<file path="config.mk">
export PLATFORM = ihp-sg13g2
export DESIGN_NAME = alu_sequencer_flat
export DESIGN_NICKNAME = d
export VERILOG_FILES = /design/src/rtl/alu_seq_pkg.sv /design/src/rtl/alu_sequencer_if.sv /design/src/rtl/alu_sequencer_alu.sv /design/src/rtl/alu_sequencer.sv /design/src/flat_wrapper.sv
export SDC_FILE = /design/constraint.sdc
export NUM_CORES = 1
export LEC_CHECK = 0
export ABC_AREA = 1
export BUFFER_PORTS_ARGS = -buffer_cell sg13g2_buf_2
export CAP_MARGIN = 25
export CORE_MARGIN = 17
export CORE_UTILIZATION = 59
export DETAILED_ROUTE_END_ITERATION = 6
export PLACE_DENSITY = 0.94
export RECOVER_POWER = 50
export SETUP_SLACK_MARGIN = 0.02
export SYNTH_ARGS = -nofsm -noshare
export SYNTH_HDL_FRONTEND = slang
export SYNTH_SLANG_ARGS = --single-unit
</file>
<file path="constraint.sdc">
create_clock -name clk -period 3.15 [get_ports clk]
set_input_delay 0.1575 -clock clk [delete_from_list [all_inputs] [get_ports clk]]
set_output_delay 0.1575 -clock clk [all_outputs]
set_load 0.005 [all_outputs]
</file>
<file path="src/rtl/alu_seq_pkg.sv">
// alu_seq_pkg: shared states, opcodes and flag bit positions for the alu sequencer
package alu_seq_pkg;
  typedef enum logic [1:0] {IDLE, EXEC, MUL, DONE} state_t;
  localparam logic [3:0] OP_ADD = 4'b0000;
  localparam logic [3:0] OP_SUB = 4'b0001;
  localparam logic [3:0] OP_AND = 4'b0010;
  localparam logic [3:0] OP_OR  = 4'b0011;
  localparam logic [3:0] OP_XOR = 4'b0100;
  localparam logic [3:0] OP_NOT = 4'b0101;
  localparam logic [3:0] OP_CLR = 4'b0110;
  localparam logic [3:0] OP_MUL = 4'b1000;
  localparam int F_C = 3;
  localparam int F_V = 2;
  localparam int F_N = 1;
  localparam int F_Z = 0;
endpackage

</file>
<file path="src/rtl/alu_sequencer_if.sv">
// alu_sequencer_if: command and response handshake bundle of the alu sequencer
interface alu_sequencer_if;
  logic        cmd_valid;
  logic        cmd_ready;
  logic [3:0]  cmd_op;
  logic [15:0] cmd_a;
  logic [15:0] cmd_b;
  logic        rsp_valid;
  logic        rsp_ready;
  logic [15:0] rsp_lo;
  logic [15:0] rsp_hi;
  logic [3:0]  rsp_flags;
  logic        rsp_err;
  modport master (output cmd_valid, cmd_op, cmd_a, cmd_b, rsp_ready,
                  input cmd_ready, rsp_valid, rsp_lo, rsp_hi, rsp_flags, rsp_err);
  modport slave (input cmd_valid, cmd_op, cmd_a, cmd_b, rsp_ready,
                 output cmd_ready, rsp_valid, rsp_lo, rsp_hi, rsp_flags, rsp_err);
endinterface

</file>
<file path="src/rtl/alu_sequencer_alu.sv">
// alu: 16-bit combinational alu with {C,V,N,Z}; C,V,N only meaningful for ADD/SUB
module alu (
  input  logic [15:0] a,
  input  logic [15:0] b,
  input  logic [2:0]  op,
  output logic [15:0] s,
  output logic        c,
  output logic        v,
  output logic        n,
  output logic        z
);
  logic [16:0] sum, dif;
  logic        arith;
  assign sum = {1'b0, a} + {1'b0, b};
  assign dif = {1'b0, a} - {1'b0, b};
  always_comb begin
    s = op == 3'b000 ? sum[15:0] :
        op == 3'b001 ? dif[15:0] :
        op == 3'b010 ? a & b :
        op == 3'b011 ? a | b :
        op == 3'b100 ? a ^ b :
        op == 3'b101 ? ~a : '0;
    arith = op[2:1] == 2'b00;
    // dif[16] is the borrow, so SUB reports C=1 when a<b
    c = arith & (op[0] ? dif[16] : sum[16]);
    v = arith & (op[0] ? (a[15] ^ b[15]) & (s[15] ^ a[15]) : ~(a[15] ^ b[15]) & (s[15] ^ a[15]));
    n = arith & s[15];
    z = ~|s;
  end
endmodule

</file>
<file path="src/rtl/alu_sequencer.sv">
// alu_sequencer: handshake front-end for the alu, adding a 16-cycle shift-add multiply
module alu_sequencer
  import alu_seq_pkg::*;
#(
  parameter bit MUL_EN = 1'b1
) (
  input  logic clk,
  input  logic rst_n,
  alu_sequencer_if.slave bus,
  output logic busy
);
  state_t      state, state_n;
  logic [3:0]  op_q, cnt, flags_q;
  logic [15:0] a_q, b_q, hi_q, lo_q, hi_n, lo_n;
  logic [15:0] alu_a, alu_b, s;
  logic [2:0]  alu_op;
  logic        err_q, illegal, is_mul, c, v, n, z;
  assign is_mul  = MUL_EN && bus.cmd_op == OP_MUL;
  assign illegal = op_q[3] && !(MUL_EN && op_q == OP_MUL);
  always_comb begin
    alu_a  = state == MUL ? hi_q : a_q;
    alu_b  = state == MUL ? (lo_q[0] ? a_q : '0) : b_q;
    alu_op = state == MUL ? OP_ADD[2:0] : op_q[2:0];
    hi_n   = {c, s[15:1]};
    lo_n   = {s[0], lo_q[15:1]};
  end
  alu u_alu (.a(alu_a), .b(alu_b), .op(alu_op), .s(s), .c(c), .v(v), .n(n), .z(z));
  always_ff @(posedge clk or negedge rst_n)
    if (!rst_n) state <= IDLE;
    else state <= state_n;
  always_comb begin
    state_n = state;
    case (state)
      IDLE: state_n = bus.cmd_valid ? (is_mul ? MUL : EXEC) : IDLE;
      EXEC: state_n = DONE;
      MUL:  state_n = cnt == 4'd15 ? DONE : MUL;
      DONE: state_n = bus.rsp_ready ? IDLE : DONE;
    endcase
  end
  always_ff @(posedge clk or negedge rst_n)
    if (!rst_n) begin
      op_q    <= '0;
      a_q     <= '0;
      b_q     <= '0;
      hi_q    <= '0;
      lo_q    <= '0;
      cnt     <= '0;
      flags_q <= '0;
      err_q   <= 1'b0;
    end else begin
      case (state)
        IDLE: if (bus.cmd_valid) begin
          op_q  <= bus.cmd_op;
          a_q   <= bus.cmd_a;
          b_q   <= bus.cmd_b;
          hi_q  <= '0;
          lo_q  <= bus.cmd_b;
          cnt   <= '0;
          err_q <= 1'b0;
        end
        EXEC: begin
          hi_q    <= '0;
          lo_q    <= illegal ? '0 : s;
          flags_q <= illegal ? '0 : {c, v, n, z};
          err_q   <= illegal;
        end
        MUL: begin
          hi_q <= hi_n;
          lo_q <= lo_n;
          cnt  <= cnt + 4'd1;
          if (cnt == 4'd15) flags_q <= {|hi_n, 2'b00, ~|{hi_n, lo_n}};
        end
        DONE: ;
      endcase
    end
  assign bus.cmd_ready = state == IDLE;
  assign bus.rsp_valid = state == DONE;
  assign bus.rsp_lo    = lo_q;
  assign bus.rsp_hi    = hi_q;
  assign bus.rsp_flags = flags_q;
  assign bus.rsp_err   = err_q;
  assign busy          = state != IDLE;
endmodule

</file>
<file path="src/flat_wrapper.sv">
// flat-port wrapper written by rule: the top's interface ports become plain ports
module alu_sequencer_flat import alu_seq_pkg::*;
#(
  parameter bit MUL_EN = 1'b1
)
  (clk, rst_n, busy, bus_cmd_valid, bus_cmd_op, bus_cmd_a, bus_cmd_b, bus_rsp_ready, bus_cmd_ready, bus_rsp_valid, bus_rsp_lo, bus_rsp_hi, bus_rsp_flags, bus_rsp_err);
  alu_sequencer_if bus_i ();
  input  logic clk;
  input  logic rst_n;
  output logic busy;
  input wire logic [$bits(bus_i.cmd_valid)-1:0] bus_cmd_valid;
  input wire logic [$bits(bus_i.cmd_op)-1:0] bus_cmd_op;
  input wire logic [$bits(bus_i.cmd_a)-1:0] bus_cmd_a;
  input wire logic [$bits(bus_i.cmd_b)-1:0] bus_cmd_b;
  input wire logic [$bits(bus_i.rsp_ready)-1:0] bus_rsp_ready;
  output wire logic [$bits(bus_i.cmd_ready)-1:0] bus_cmd_ready;
  output wire logic [$bits(bus_i.rsp_valid)-1:0] bus_rsp_valid;
  output wire logic [$bits(bus_i.rsp_lo)-1:0] bus_rsp_lo;
  output wire logic [$bits(bus_i.rsp_hi)-1:0] bus_rsp_hi;
  output wire logic [$bits(bus_i.rsp_flags)-1:0] bus_rsp_flags;
  output wire logic [$bits(bus_i.rsp_err)-1:0] bus_rsp_err;
  assign bus_i.cmd_valid = bus_cmd_valid;
  assign bus_i.cmd_op = bus_cmd_op;
  assign bus_i.cmd_a = bus_cmd_a;
  assign bus_i.cmd_b = bus_cmd_b;
  assign bus_i.rsp_ready = bus_rsp_ready;
  assign bus_cmd_ready = bus_i.cmd_ready;
  assign bus_rsp_valid = bus_i.rsp_valid;
  assign bus_rsp_lo = bus_i.rsp_lo;
  assign bus_rsp_hi = bus_i.rsp_hi;
  assign bus_rsp_flags = bus_i.rsp_flags;
  assign bus_rsp_err = bus_i.rsp_err;
  alu_sequencer #(.MUL_EN(MUL_EN)) u_core (.clk(clk), .rst_n(rst_n), .bus(bus_i), .busy(busy));
endmodule
</file>
<file path="ihp-sg13g2_excerpts/config.mk">
# Excerpt of ihp-sg13g2/config.mk
# The design's config.mk overrides what is set with ?=.
export DONT_USE_CELLS += \
sg13g2_lgcp_1 \
sg13g2_sighold \
sg13g2_slgcp_1 \
sg13g2_dfrbp_2
export IO_PLACER_V ?= Metal2
export IO_PLACER_H ?= Metal3
export MIN_ROUTING_LAYER    ?= Metal2
export MAX_ROUTING_LAYER    ?= Metal5
</file>
<file path="ihp-sg13g2_excerpts/tech.lef">
# Excerpt of ihp-sg13g2/lef/sg13g2_tech.lef
LAYER Metal2
  TYPE ROUTING ;
  DIRECTION VERTICAL ;
  PITCH 0.48 ;
  WIDTH 0.20 ;
END Metal2
LAYER Metal3
  TYPE ROUTING ;
  DIRECTION HORIZONTAL ;
  PITCH 0.42 ;
  WIDTH 0.20 ;
END Metal3
LAYER Metal4
  TYPE ROUTING ;
  DIRECTION VERTICAL ;
  PITCH 0.48 ;
  WIDTH 0.20 ;
END Metal4
LAYER Metal5
  TYPE ROUTING ;
  DIRECTION HORIZONTAL ;
  PITCH 0.42 ;
  WIDTH 0.20 ;
END Metal5
# Excerpt of ihp-sg13g2/lef/sg13g2_stdcell.lef
SITE CoreSite
  CLASS CORE ;
  SIZE 0.48 BY 3.78 ;
END CoreSite
</file>
<file path="ihp-sg13g2_excerpts/setRC.tcl">
# Excerpt of ihp-sg13g2/setRC.tcl
# kohm/um and pF/um, for estimates until the routed wires are extracted.
set_layer_rc -layer Metal2 -resistance 2.53519E-03 -capacitance 1.69121E-04
set_layer_rc -layer Metal3 -resistance 1.54329E-03 -capacitance 1.82832E-04
set_layer_rc -layer Metal4 -resistance 6.31424E-04 -capacitance 1.66454E-04
set_layer_rc -layer Metal5 -resistance 6.84051E-04 -capacitance 8.57431E-05
set_wire_rc -signal -resistance 2.07259E-03 -capacitance 1.73072E-04
set_wire_rc -clock -resistance 2.48603E-03 -capacitance 1.44812E-04
</file>
<file path="ihp-sg13g2_excerpts/cells.lib">
/* Parts of the Liberty data used for synthesis and timing (excerpt, values as in the source). It
   holds, for a selection of cell families, the type with the most instances after synthesis of run
   1. It also covers part of the worst setup path after layout of run 1. Delay tables are given for
   some arcs of that path. Other cells, attributes and tables are omitted. */
/* ihp-sg13g2/lib/sg13g2_stdcell_typ_1p20V_25C.lib */
library (sg13g2_stdcell_typ_1p20V_25C) {
  delay_model : table_lookup;
  capacitive_load_unit (1,pf);
  leakage_power_unit : "1pW";
  time_unit : "1ns";
  voltage_unit : "1V";
  nom_temperature : 25;
  nom_voltage : 1.2;
  operating_conditions (sg13g2_stdcell_typ_1p20V_25C) {
    process : 1;
    temperature : 25;
    voltage : 1.2;
  }
  lu_table_template (TIMING_DELAY_7x7ds1) {
    variable_1 : input_net_transition;
    variable_2 : total_output_net_capacitance;
  }
  cell (sg13g2_a22oi_1) {
    area : 10.8486;
    cell_leakage_power : 138.865;
    pin (Y) {
      direction : "output";
      function : "!((A1*A2)+(B1*B2))";
      max_capacitance : 0.3;
    }
    pin (A1) {
      direction : "input";
      capacitance : 0.00310361;
    }
    pin (A2) {
      direction : "input";
      capacitance : 0.00309569;
    }
    pin (B1) {
      direction : "input";
      capacitance : 0.00303787;
    }
    pin (B2) {
      direction : "input";
      capacitance : 0.00301539;
    }
  }
  cell (sg13g2_dfrbpq_1) {
    area : 48.9888;
    cell_leakage_power : 510.516;
    pin (Q) {
      direction : "output";
      function : "IQ";
      max_capacitance : 0.3;
    }
    pin (CLK) {
      direction : "input";
      capacitance : 0.00276968;
    }
    pin (D) {
      direction : "input";
      capacitance : 0.00141962;
    }
    pin (RESET_B) {
      direction : "input";
      capacitance : 0.00508666;
    }
    ff (IQ,IQN) {
      clear : "RESET_B'";
      clocked_on : "CLK";
      next_state : "D";
    }
  }
  cell (sg13g2_dfrbpq_2) {
    area : 50.8032;
    pin (Q) {
      direction : "output";
      function : "IQ";
      max_capacitance : 0.6;
      timing () {
        related_pin : "CLK";
        timing_sense : non_unate;
        timing_type : rising_edge;
        cell_rise (TIMING_DELAY_7x7ds1) {
          index_1 ("0.0186, 0.0966, 0.174, 0.3294, 0.6408, 1.263, 2.5074");
          index_2 ("0.001, 0.0468, 0.078, 0.1296, 0.216, 0.36, 0.6");
          values ( \
            "0.167479, 0.239245, 0.282804, 0.354412, 0.474129, 0.673521, 1.006", \
            "0.205028, 0.276785, 0.320311, 0.392013, 0.511729, 0.711206, 1.04357", \
            "0.230715, 0.302456, 0.345941, 0.417511, 0.537241, 0.736556, 1.0695", \
            "0.269105, 0.340814, 0.384362, 0.455974, 0.575667, 0.774967, 1.10725", \
            "0.3243, 0.396061, 0.439583, 0.511148, 0.630938, 0.830225, 1.16242", \
            "0.400433, 0.47233, 0.515871, 0.587529, 0.707205, 0.906748, 1.23883", \
            "0.502744, 0.575123, 0.618683, 0.690349, 0.810033, 1.00941, 1.34157" \
          );
        }
      }
    }
    pin (CLK) {
      direction : "input";
      capacitance : 0.00277906;
    }
    pin (D) {
      direction : "input";
      capacitance : 0.00142328;
    }
    pin (RESET_B) {
      direction : "input";
      capacitance : 0.00513072;
    }
    ff (IQ,IQN) {
      clear : "RESET_B'";
      clocked_on : "CLK";
      next_state : "D";
    }
  }
  cell (sg13g2_inv_1) {
    area : 5.4432;
    cell_leakage_power : 63.0032;
    pin (Y) {
      direction : "output";
      function : "!(A)";
      max_capacitance : 0.3;
    }
    pin (A) {
      direction : "input";
      capacitance : 0.00286745;
    }
  }
  cell (sg13g2_nand2_1) {
    area : 7.2576;
    cell_leakage_power : 81.2456;
    pin (Y) {
      direction : "output";
      function : "!(A*B)";
      max_capacitance : 0.3;
    }
    pin (A) {
      direction : "input";
      capacitance : 0.00288593;
    }
    pin (B) {
      direction : "input";
      capacitance : 0.00297812;
    }
  }
  cell (sg13g2_nand2_2) {
    area : 10.8864;
    pin (Y) {
      direction : "output";
      function : "!(A*B)";
      max_capacitance : 0.6;
      timing () {
        related_pin : "A";
        timing_sense : negative_unate;
        timing_type : combinational;
        cell_fall (TIMING_DELAY_7x7ds1) {
          index_1 ("0.0186, 0.0966, 0.174, 0.3294, 0.6408, 1.263, 2.5074");
          index_2 ("0.001, 0.0468, 0.078, 0.1296, 0.216, 0.36, 0.6");
          values ( \
            "0.027759, 0.128487, 0.194985, 0.3049, 0.488909, 0.795165, 1.30555", \
            "0.0486642, 0.169885, 0.237191, 0.347275, 0.531201, 0.837848, 1.34838", \
            "0.0604594, 0.205843, 0.277278, 0.388975, 0.572965, 0.879277, 1.39052", \
            "0.0763355, 0.262417, 0.345925, 0.467489, 0.655471, 0.962134, 1.4726", \
            "0.099341, 0.346731, 0.452737, 0.598365, 0.809961, 1.12933, 1.64114", \
            "0.131764, 0.467953, 0.607116, 0.796369, 1.05556, 1.42464, 1.97195", \
            "0.178595, 0.631576, 0.82412, 1.07624, 1.41814, 1.88283, 2.53313" \
          );
        }
      }
    }
    pin (A) {
      direction : "input";
      capacitance : 0.00559162;
    }
    pin (B) {
      direction : "input";
      capacitance : 0.00571313;
    }
  }
  cell (sg13g2_o21ai_1) {
    area : 9.072;
    cell_leakage_power : 126.64;
    pin (Y) {
      direction : "output";
      function : "!((A1+A2)*B1)";
      max_capacitance : 0.3;
    }
    pin (A1) {
      direction : "input";
      capacitance : 0.00337155;
    }
    pin (A2) {
      direction : "input";
      capacitance : 0.0033406;
    }
    pin (B1) {
      direction : "input";
      capacitance : 0.00320963;
    }
  }
}
</file>
=== Cells and area after synthesis of run 1, for the excerpt's cell types ===
{| class="wikitable"
|+ Instances and area
! cell !! number !! total area (µm²)
|-
| nand2_1 || 151 || 1095.9
|-
| inv_1 || 80 || 435.5
|-
| dfrbpq_1 || 79 || 3870.1
|-
| o21ai_1 || 57 || 517.1
|-
| a22oi_1 || 44 || 477.3
|-
| nand2_2 || 33 || 359.3
|-
| types not in the excerpt (27) || 292 || 3153.4
|-
| all cells || 736 || 9908.6
|}

=== Slew, load and delay along the final worst setup path of run 1 ===
Extracted parasitics: loads include the wires, and delays are computed at the effective capacitance, not at the whole load.

* Path type: reg-to-reg
* Launch clock arrival: 0.3322 ns

{| class="wikitable"
|+ Arcs
! cell !! timing arc !! transitions !! input wire delay (ns) !! input transition (ns) !! output load (pF) !! cell delay (ns) !! arrival at the output (ns)
|-
| dfrbpq_2 || CLK -> Q || rise -> rise || 0.0000 || 0.0320 || 0.0494 || 0.2490 || 0.5812
|-
| inv_8 || A -> Y || rise -> fall || 0.0006 || 0.1072 || 0.0203 || 0.0414 || 0.6232
|-
| nor2_2 || B -> Y || fall -> rise || 0.0002 || 0.0277 || 0.0238 || 0.1042 || 0.7276
|-
| buf_2 || A -> X || rise -> rise || 0.0005 || 0.1143 || 0.0331 || 0.1490 || 0.8770
|-
| buf_2 || A -> X || rise -> rise || 0.0006 || 0.0782 || 0.0229 || 0.1185 || 0.9961
|-
| o21ai_1 || A1 -> Y || rise -> fall || 0.0001 || 0.0575 || 0.0255 || 0.1676 || 1.1637
|-
| nor2_1 || A -> Y || fall -> rise || 0.0005 || 0.1622 || 0.0076 || 0.1212 || 1.2854
|-
| inv_2 || A -> Y || rise -> fall || 0.0001 || 0.0979 || 0.0200 || 0.0688 || 1.3542
|-
| nand2_1 || A -> Y || fall -> rise || 0.0002 || 0.0500 || 0.0162 || 0.0803 || 1.4347
|-
| nand2_2 || B -> Y || rise -> fall || 0.0002 || 0.0841 || 0.0120 || 0.0801 || 1.5150
|-
| nand2_1 || A -> Y || fall -> rise || 0.0001 || 0.0517 || 0.0062 || 0.0485 || 1.5636
|-
| nand2_2 || A -> Y || rise -> fall || 0.0000 || 0.0479 || 0.0116 || 0.0607 || 1.6243
|-
| (+13 left out) || -- || -- || -- || -- || -- || -- || --
|-
| nand2_2 || A -> Y || rise -> fall || 0.0000 || 0.0491 || 0.0138 || 0.0664 || 2.4279
|-
| nand2_2 || A -> Y || fall -> rise || 0.0001 || 0.0558 || 0.0066 || 0.0388 || 2.4667
|-
| nand2_2 || A -> Y || rise -> fall || 0.0001 || 0.0420 || 0.0119 || 0.0595 || 2.5262
|-
| nand2_1 || A -> Y || fall -> rise || 0.0001 || 0.0531 || 0.0063 || 0.0493 || 2.5757
|-
| nand2_2 || A -> Y || rise -> fall || 0.0000 || 0.0518 || 0.0137 || 0.0668 || 2.6426
|-
| nand2_1 || A -> Y || fall -> rise || 0.0002 || 0.0557 || 0.0040 || 0.0425 || 2.6853
|-
| nand2_1 || A -> Y || rise -> fall || 0.0000 || 0.0387 || 0.0084 || 0.0686 || 2.7539
|-
| nand3_1 || A -> Y || fall -> rise || 0.0001 || 0.0618 || 0.0108 || 0.0713 || 2.8253
|-
| nand2_2 || A -> Y || rise -> fall || 0.0001 || 0.0723 || 0.0209 || 0.0920 || 2.9174
|-
| nor2b_2 || A -> Y || fall -> rise || 0.0003 || 0.0791 || 0.0107 || 0.0779 || 2.9956
|-
| nand3_1 || A -> Y || rise -> fall || 0.0001 || 0.0691 || 0.0062 || 0.0936 || 3.0892
|-
| nand2_1 || A -> Y || fall -> rise || 0.0001 || 0.0817 || 0.0046 || 0.0528 || 3.1422
|}

* Arrival time: 3.1422 ns
* Required time: 3.3669 ns
* Slack: 0.2247 ns

==> impl_results.md, run 1 <==
* Run status: finished, violations left
* Failing checks: max-fanout violations
* CTS tree: done
* Crit path depth at 36
* Post-synth cell types at 33
* Slowest cell on the critical path: dfrbpq_2
* Sequential cell area at 0.00387 mm2
* Number of port buffers at 79
* Reg clk slew, reported paths at 0.03 ns
* Drt wl/cell at 25.0 um
* Num CTS Buffers at 17
* Worst reg-to-reg path cell count at 36
* Post-synthesis sequential area ratio at 39.1%
* Drt pass-1 iters at 5
* Remaining global-route overflow at 0
* Slew margin rel. at 77.5%
* Crit path required time at 3.37 ns
* # clock sinks at 79
* Filler cell count at 783
* # setup viols final at 0
* Max-fanout violation count at 1
* Vias in the first global route at 5376
* Routed WL at 22300 um
* Clock Skew at 0.00716 ns
* Yosys synthesis warning count at 1
* Crit Path Max Fanout at 8
* Bufs on Longest Clock Path at 2
* Synthesized area per cell at 13.5 um2
* Vias per cell at 6.52
* DRC at 0
* Fin. Hold Viols at 0
* First-pass GRT wire length at 34000 um
* Final-stage net count at 931
* Top_reg_cell synth: dfrbpq_1
* H-tree depth at 4
* Pins Over Slew Limit at 0
* Area leader, netlist: dfrbpq_1
* Critical Path End Type: flip-flop
* Clock Latency Late Sink at 0.34 ns
* Hold Crit Class: in2reg
* # rows at 33
* Hold path cells at 2
* Area of the multi-input gates at 0.00514 mm2
* CP most frequent cell: nand2_2
* Crit path largest cell delay at 0.25 ns
* Slew @ Worst Pin at 0.563 ns
* Non-filler cells, final at 890
* Post-route minimum period at 2.93 ns
* ANT cells at 0
* Critical path class: reg2reg
* Area fraction of the dominant cell type after synthesis at 39.1%
* Antenna violations before repair at 0
* Layout cell share with drive strength beyond 1 at 16.1%
* CP arrival at 3.14 ns
* Synth top cells by count: nand2_1, inv_1, dfrbpq_1, nand3_1, o21ai_1
* Routed Antenna Nets at 0
* Die area at 0.0268 mm2
* Worst Hold Launch: bus_cmd_a[4]
* Post-Syn Area at 0.00991 mm2
* Die Ht at 164 um
* Tap Cells at 0
* Maximum clock frequency at 342 MHz
* Core area at 0.0161 mm2
* # Max-Cap Violations at 0
* Most common cell in the synthesized netlist: nand2_1
* Post-Syn Nets at 776
* Critical path launch point: u_core.state[1]
* CTS Root Cell: buf_4
* Number of synthesized register bits at 79
* Drt initial violations at 582
* All-Layer GR Usage at 11.1%
* Setup crit start kind: flip-flop
* Synth Instances at 736
* Via Count at 5804
* Syn-to-layout area delta at 15.9%
* Worst path bufs/invs at 4
* HPWL after DPL at 17000 um
* Worst R2R Start: u_core.state[1]
* Pin count of the biggest net entering global routing at 17
* Period utilisation layout at 92.9%
* Placed insts at 839
* Crit path max-delay family: simple AND/OR/NAND/NOR gates
* Initial Util at 61.5%
* Main area contributors after synthesis: dfrbpq_1, nand2_1, mux2_1
* Final Wtd Congestion at 0.504
* Io pins at 80
* Die width at 164 um
[what timing repair did]
item,in CTS,in global routing
hold endpoints to repair,17,8
gates resized for setup,0,10
setup endpoints to repair,0,6
setup buffers,0,9
hold buffers,16,8
[routing by layer]
layer   vias to the layer above  GRT usage, %  wire length, um
Metal1                     2837             -                -
Metal2                     2626          27.6            10800
Metal3                      334          17.3             9610
Metal4                        7         0.444             1850
Metal5                        -             0               31
[per-stage QoR]
stage	hold WS [ns]	util, %	worst slack, ns	TNS [ns]	instance area [um2]
6_report	0.0217	71.3	0.225	0	11500
5_1_grt	0.000270	71.3	-0.00993	-0.0109	11500
3_3_place_gp	0.276	66.1	0.251	0	10600
3_5_place_dp	0.284	66.1	0.193	0	10600
4_1_cts	0.000166	70.2	0.161	0	11300
2_1_floorplan	0.238	-	0.623	0	9910
[registers in the layout, summed over array words and instances (netlist names)]
name                  cells
u_core.a_q               16
u_core.bus.rsp_hi        16
u_core.cnt                4
u_core.bus.rsp_lo        16
u_core.bus.rsp_flags      4
u_core.b_q               16
u_core.state              2
u_core.op_q               4
u_core.bus.rsp_err        1
[final timing paths]
check / endpoint / slack, ns
max: u_core.bus.rsp_flags[0] / 0.22
min: u_core.a_q[4] / 0.02
max reg2reg: u_core.bus.rsp_flags[0] / 0.22
min reg2reg: u_core.cnt[2] / 0.30
max in group asynchronous: u_core.state[1] / 2.31
min in group asynchronous: u_core.bus.rsp_hi[9] / 0.10
[cells in the final DEF, fill, tap and decap left out, types with 10 or more instances in the layout]
master / Yosys / routed
buf_2: 2 / 65
nand2_1: 151 / 148
nand2b_1: 25 / 25
nand3_1: 59 / 59
dfrbpq_1: 79 / 77
a21oi_1: 39 / 39
buf_1: 21 / 78
buf_8: 4 / 16
o21ai_1: 57 / 57
a221oi_1: 10 / 10
mux2_1: 30 / 30
a22oi_1: 44 / 44
nand2_2: 33 / 36
inv_1: 80 / 81
dlygate4sd3_1: 0 / 24
nor2_1: 38 / 37
[cell type report]
cell class | count | area share [%]
Sequential cell | 79 | 33.7
Inverter | 88 | 4.58
Clock buffer | 17 | 3.41
Timing Repair Buffer | 167 | 13.5
Clock inverter | 1 | 0.0474
Multi-Input combinational cell | 538 | 44.8
[cell families after synthesis]
family,count (synthesis),synth area share (%)
AND/OR/NAND/NOR,349,29.9
AO/OA/AOI/OAI,153,15.5
buffers and inverters,119,9.19
flip-flops,79,39.1
multiplexers,30,5.49
XOR/XNOR,6,0.879
Power of run 1 is left out: the tool's default activity adds up to more than one toggle a clock period on the data nets, which glitch-free logic cannot reach.
==> run 2, diff against run 1 <==
--- a/config.mk
+++ b/config.mk
@@ -13,6 +13,7 @@
 export DETAILED_ROUTE_END_ITERATION = 6
 export PLACE_DENSITY = 0.94
 export RECOVER_POWER = 50
+export REMOVE_ABC_BUFFERS = 1
 export SETUP_SLACK_MARGIN = 0.02
 export SYNTH_ARGS = -nofsm -noshare
 export SYNTH_HDL_FRONTEND = slang
==> impl_results.md, run 2 (synthesis results as in run 1) <==
* Run status: finished, violations left
* Failing checks: max-fanout violations
* Die Ht at 164 um (unchanged)
* Pin count of the biggest net entering global routing at 17 (unchanged)
* Post-route minimum period at 3.09 ns (+0.165 ns)
* Drt pass-1 iters at 5 (unchanged)
* Slew @ Worst Pin at 0.577 ns (+0.0135 ns)
* Hold EP: u_core.a_q[1]
* Worst reg-to-reg path cell count at 35 (-2.8%)
* Setup crit start kind: flip-flop
* Fin. Hold Viols at 0 (unchanged)
* CTS tree: done
* DRC at 0 (unchanged)
* Vias per cell at 6.36 (-2.4%)
* Pins Over Slew Limit at 0 (unchanged)
* # clock sinks at 79 (unchanged)
* Hold Crit Class: in2reg
* Vias in the first global route at 5395 (+0.35%)
* Routed length on Metal4 at 1860 um (+0.49%)
* Initial Util at 61.5% (unchanged)
* Num CTS Buffers at 17 (unchanged)
* Bufs on Longest Clock Path at 2 (unchanged)
* H-tree depth at 4 (unchanged)
* Clock Latency Late Sink at 0.34 ns (about the same)
* Non-filler cells, final at 944 (+6.1%)
* Critical Path End Type: flip-flop
* CP most frequent cell: buf_1
* Crit path largest cell delay at 0.24 ns (about the same)
* Io pins at 80 (unchanged)
* All-Layer GR Usage at 11.0% (-0.052 points)
* Die width at 164 um (unchanged)
* Slew margin rel. at 77.0% (-0.54 points)
* Crit path required time at 3.35 ns (-0.02 ns)
* Routed Metal2 length at 11300 um (+5.2%)
* Drt initial violations at 573 (-1.5%)
* Worst Hold Launch: bus_cmd_a[1]
* GRT Metal2 Usage at 26.7% (-0.99 points)
* Hold path cells at 2 (unchanged)
* CTS Root Cell: buf_4
* Syn-to-layout area delta at 21.2%
* # rows at 33 (unchanged)
* R2r endpoint: u_core.bus.rsp_lo[11]
* Tap Cells at 0 (unchanged)
* Period utilisation layout at 98.1% (+5.2 points)
* Routed WL at 23500 um (+5.4%)
* Critical path class: reg2reg
* # Max-Cap Violations at 0 (unchanged)
* Layout cell share with drive strength beyond 1 at 16.2% (+0.14 points)
* Via Count at 6006 (+3.5%)
* Max-fanout violation count at 1 (unchanged)
* Maximum clock frequency at 324 MHz (-5.3%)
* CP arrival at 3.29 ns (+0.15 ns)
* ANT cells at 0 (unchanged)
* First-pass GRT wire length at 33900 um (-0.28%)
* GR Util Metal4 at 0.410% (-0.034 points)
* Antenna violations before repair at 0 (unchanged)
* Metal3 GRT Util at 17.9% (+0.61 points)
* Metal3 WL post-DR at 10200 um (+6.6%)
* Drt wl/cell at 24.9 um (-0.59%)
* Routed Antenna Nets at 0 (unchanged)
* FF-to-FF setup slack at 0.06 ns (-0.17 ns)
* Die area at 0.0268 mm2 (unchanged)
* Commonest cells after routing, fill and taps aside: nand2_1, buf_1, inv_1, dfrbpq_1, buf_2
* Slowest cell on the critical path: dfrbpq_2
* Placed insts at 842 (+0.36%)
* Final Wtd Congestion at 0.553 (+9.7%)
* Number of port buffers at 79 (unchanged)
* Crit Path Max Fanout at 7 (-1)
* # setup viols final at 0 (unchanged)
* HPWL after DPL at 16800 um (-1.2%)
* Gr busiest metal: Metal2
* Core area at 0.0161 mm2 (unchanged)
* Remaining global-route overflow at 0 (unchanged)
* Worst R2R Start: u_core.state[0]
* Most common cell after layout, fill and taps aside: nand2_1
* Reg clk slew, reported paths at 0.03 ns (about the same)
* Clock Skew at 0.00378 ns (-0.00338 ns)
* Final-stage net count at 985 (+5.8%)
==> run 2: repair_timing <==
item | 4_1_cts | 5_1_grt
pin swaps | 1 | 12
setup buffers | 3 | 51
setup endpoints to repair | 2 | 10
gates resized for setup | 1 | 25
hold endpoints to repair | 16 | 15
hold buffers | 15 | 15
==> run 2: layer usage <==
| layer | vias to the layer above | share of wire (%) |
|---|---|---|
| Metal5 | - | 0.15 |
| Metal1 | 2950 | - |
| Metal2 | 2713 | 48 |
| Metal4 | 4 | 7.9 |
| Metal3 | 339 | 44 |
==> run 2: final cells by class <==
class	count	area [um2]
clock buffers	17	392
clock inverters	1	5.44
fillers	707	4100
inverters	88	526
multi-input cells	538	5170
flip-flops and latches	79	3870
repair buffers	221	2040
==> run 2: how the worst max path moves through the flow <==
| stage | start | end | cells after the start |
|---|---|---|---|
| global route | u_core.state[0] | u_core.bus.rsp_lo[11] | 35 |
| finish | u_core.state[0] | u_core.bus.rsp_lo[11] | 35 |
| floorplan | u_core.state[1] | u_core.bus.rsp_flags[3] | 28 |
| detailed placement | u_core.state[1] | u_core.bus.rsp_flags[3] | 36 |
| global placement | u_core.state[1] | u_core.bus.rsp_flags[3] | 38 |
| CTS | u_core.state[0] | u_core.bus.rsp_flags[3] | 38 |
==> run 2: worst max-delay path: cells and delay by family, from the launching register on <==
kind,cells,cell delay (ns)
AO/OA/AOI/OAI,3,0.25
buffers and inverters,31,2.33
AND/OR/NAND/NOR,1,0.12
flip-flops,1,0.24
==> run 2: through the flow <==
step           cell area, um2  setup TNS [ns]  utilization, %  hold WS, ns  setup WS [ns]
2_1_floorplan            9530               0               -        0.238         0.0871
3_3_place_gp            10700               0            66.2        0.278          0.196
3_5_place_dp            10700               0            66.2        0.288         0.0492
4_1_cts                 11300               0            70.4     0.000247         0.0453
5_1_grt                 12000           -2.47            74.6     0.000912         -0.243
6_report                12000               0            74.6       0.0227         0.0594
Power of run 2 is left out for the same reason.
==> run 3, diff against run 2 <==
==> constraint.sdc (replaced) <==
create_clock -name clk -period 3.1 [get_ports clk]
set_input_delay 0.155 -clock clk [delete_from_list [all_inputs] [get_ports clk]]
set_output_delay 0.155 -clock clk [all_outputs]
set_load 0.005 [all_outputs]
==> impl_results.md, run 3 (synthesis results as in run 1) <==
* First-pass GRT wire length at 34900 um (+2.8%)
* # rows at 33 (unchanged)
* Run status: finished, violations left
* Crit path max-delay family: simple AND/OR/NAND/NOR gates
* Num CTS Buffers at 17 (unchanged)
* Number of port buffers at 79 (unchanged)
* Maximum clock frequency at 338 MHz (+4.5%)
* Remaining global-route overflow at 0 (unchanged)
* Final-stage net count at 952 (-3.4%)
* Die area at 0.0268 mm2 (unchanged)
* All-Layer GR Usage at 11.3% (+0.34 points)
* Commonest cells after routing, fill and taps aside: nand2_1, buf_1, inv_1, dfrbpq_1, buf_2
* Uppermost routed layer: Metal5
* Routed length on Metal4 at 1990 um (+7.3%)
* Reg clk slew, reported paths at 0.04 ns (about the same)
* Syn-to-layout area delta at 18.6%
* Crit path largest cell delay at 0.25 ns (about the same)
* DRC at 0 (unchanged)
* Fin. Hold Viols at 0 (unchanged)
* Critical Path End Type: flip-flop
* Setup crit start kind: flip-flop
* Tap Cells at 0 (unchanged)
* Most common cell after layout, fill and taps aside: nand2_1
* # clock sinks at 79 (unchanged)
* Die width at 164 um (unchanged)
* Drt pass-1 iters at 5 (unchanged)
* Routed WL at 23100 um (-1.6%)
* Initial Util at 61.5% (unchanged)
* Drt initial violations at 517 (-9.8%)
* Critical path class: reg2reg
* CTS Root Cell: buf_4
* # setup viols final at 0 (unchanged)
* Drt wl/cell at 25.3 um (+2.0%)
* # Max-Cap Violations at 0 (unchanged)
* Core area at 0.0161 mm2 (unchanged)
* ANT cells at 0 (unchanged)
* Pin count of the biggest net entering global routing at 17 (unchanged)
* H-tree depth at 4 (unchanged)
* Crit Path Max Fanout at 6 (-1)
* Bufs on Longest Clock Path at 2 (unchanged)
* Crit path required time at 3.33 ns (-0.02 ns)
* Worst path bufs/invs at 3 (-90%)
* Die Ht at 164 um (unchanged)
* Pins Over Slew Limit at 0 (unchanged)
* Routed Metal2 length at 11100 um (-2.4%)
* CP arrival at 3.18 ns (-0.11 ns)
* Clock Skew at 0.0101 ns (+0.00634 ns)
* Vias in the first global route at 5500 (+1.9%)
* Layout cell share with drive strength beyond 1 at 16.9% (+0.70 points)
* Antenna violations before repair at 0 (unchanged)
* Slowest cell on the critical path: dfrbpq_2
* Clock Latency Late Sink at 0.34 ns (about the same)
* Vias per cell at 6.46 (+1.6%)
* HPWL after DPL at 17200 um (+2.1%)
* Max-fanout violation count at 1 (unchanged)
* Final Wtd Congestion at 0.534 (-3.5%)
* Via Count at 5887 (-2.0%)
* Post-route minimum period at 2.96 ns (-0.132 ns)
* Period utilisation layout at 95.4% (-2.7 points)
* CTS tree: done
* Slew margin rel. at 76.4% (-0.65 points)
* Failing checks: max-fanout violations
* Hold Crit Class: in2reg
* Metal3 WL post-DR at 10000 um (-2.1%)
* CP most frequent cell: nand2_2
* Slew @ Worst Pin at 0.593 ns (+0.0162 ns)
* Post-layout util at 73.0% (-1.6 points)
* Routed Antenna Nets at 0 (unchanged)
* Io pins at 80 (unchanged)
[run 3: changes by cell type in the layout (fill, tap and decap cells not counted), sizes merged]
| cell | change |
|---|---|
| dlygate4sd3 | -2 |
| buf | -31 |
[run 3: final cells by class]
type,instances,area [um2]
Clock buffer,17,392
Clock inverter,1,5.44
Fill cell,759,4350
Inverter,88,526
Multi-Input combinational cell,538,5190
Sequential cell,79,3870
Timing Repair Buffer,188,1770
[run 3: path summary, 6_finish.rpt]
| kind | endpoint | slack [ns] | startpoint | cells after the start |
|---|---|---|---|---|
| min in group asynchronous | u_core.bus.rsp_lo[10] | 0.14 | rst_n | 1 |
| setup reg to reg | u_core.bus.rsp_flags[3] | 0.14 | u_core.state[1] | 29 |
| max in group asynchronous | u_core.a_q[3] | 2.27 | rst_n | 4 |
| hold reg to reg | u_core.bus.rsp_err | 0.29 | u_core.bus.rsp_err | 2 |
| setup / recovery | u_core.bus.rsp_flags[3] | 0.14 | u_core.state[1] | 29 |
| hold / removal | u_core.a_q[3] | 0.03 | bus_cmd_a[3] | 2 |
[run 3: what timing repair did]
item                                   in CTS  in global routing
setup buffers                               0                 23
hold buffers                               20                  8
setup endpoints to repair                   0                  9
endpoints found under the hold margin      21                  8
resized for setup                           0                 25
[run 3: worst reg2reg max path: cells and delay by family, from the launching register on]
family | cells | stage delay [ns]
simple gates | 21 | 1.74
compound gates | 4 | 0.50
buf+inv | 3 | 0.32
flops | 1 | 0.25
xor+xnor | 1 | 0.06
[run 3: per-layer routing]
layer | up-vias | track usage, %
Metal1 | 2882 | -
Metal4 | 8 | 0
Metal5 | - | 0
Metal3 | 361 | 18.1
Metal2 | 2636 | 28.3
[run 3: through the flow]
step / cell area, um2 / setup WS [ns] / std cells / hold slack (ns) / setup TNS [ns]
after floorplan: 9530 / 0.0371 / 705 / 0.236 / 0
after global placement: 10700 / 0.225 / 842 / 0.276 / 0
after detailed placement: 10700 / 0.0909 / 842 / 0.284 / 0
after CTS: 11400 / 0.0673 / 880 / 0.00111 / 0
after global routing: 11800 / -0.0422 / 911 / 0.00646 / -0.113
final: 11800 / 0.142 / 911 / 0.0285 / 0
Power of run 3 is left out for the same reason.
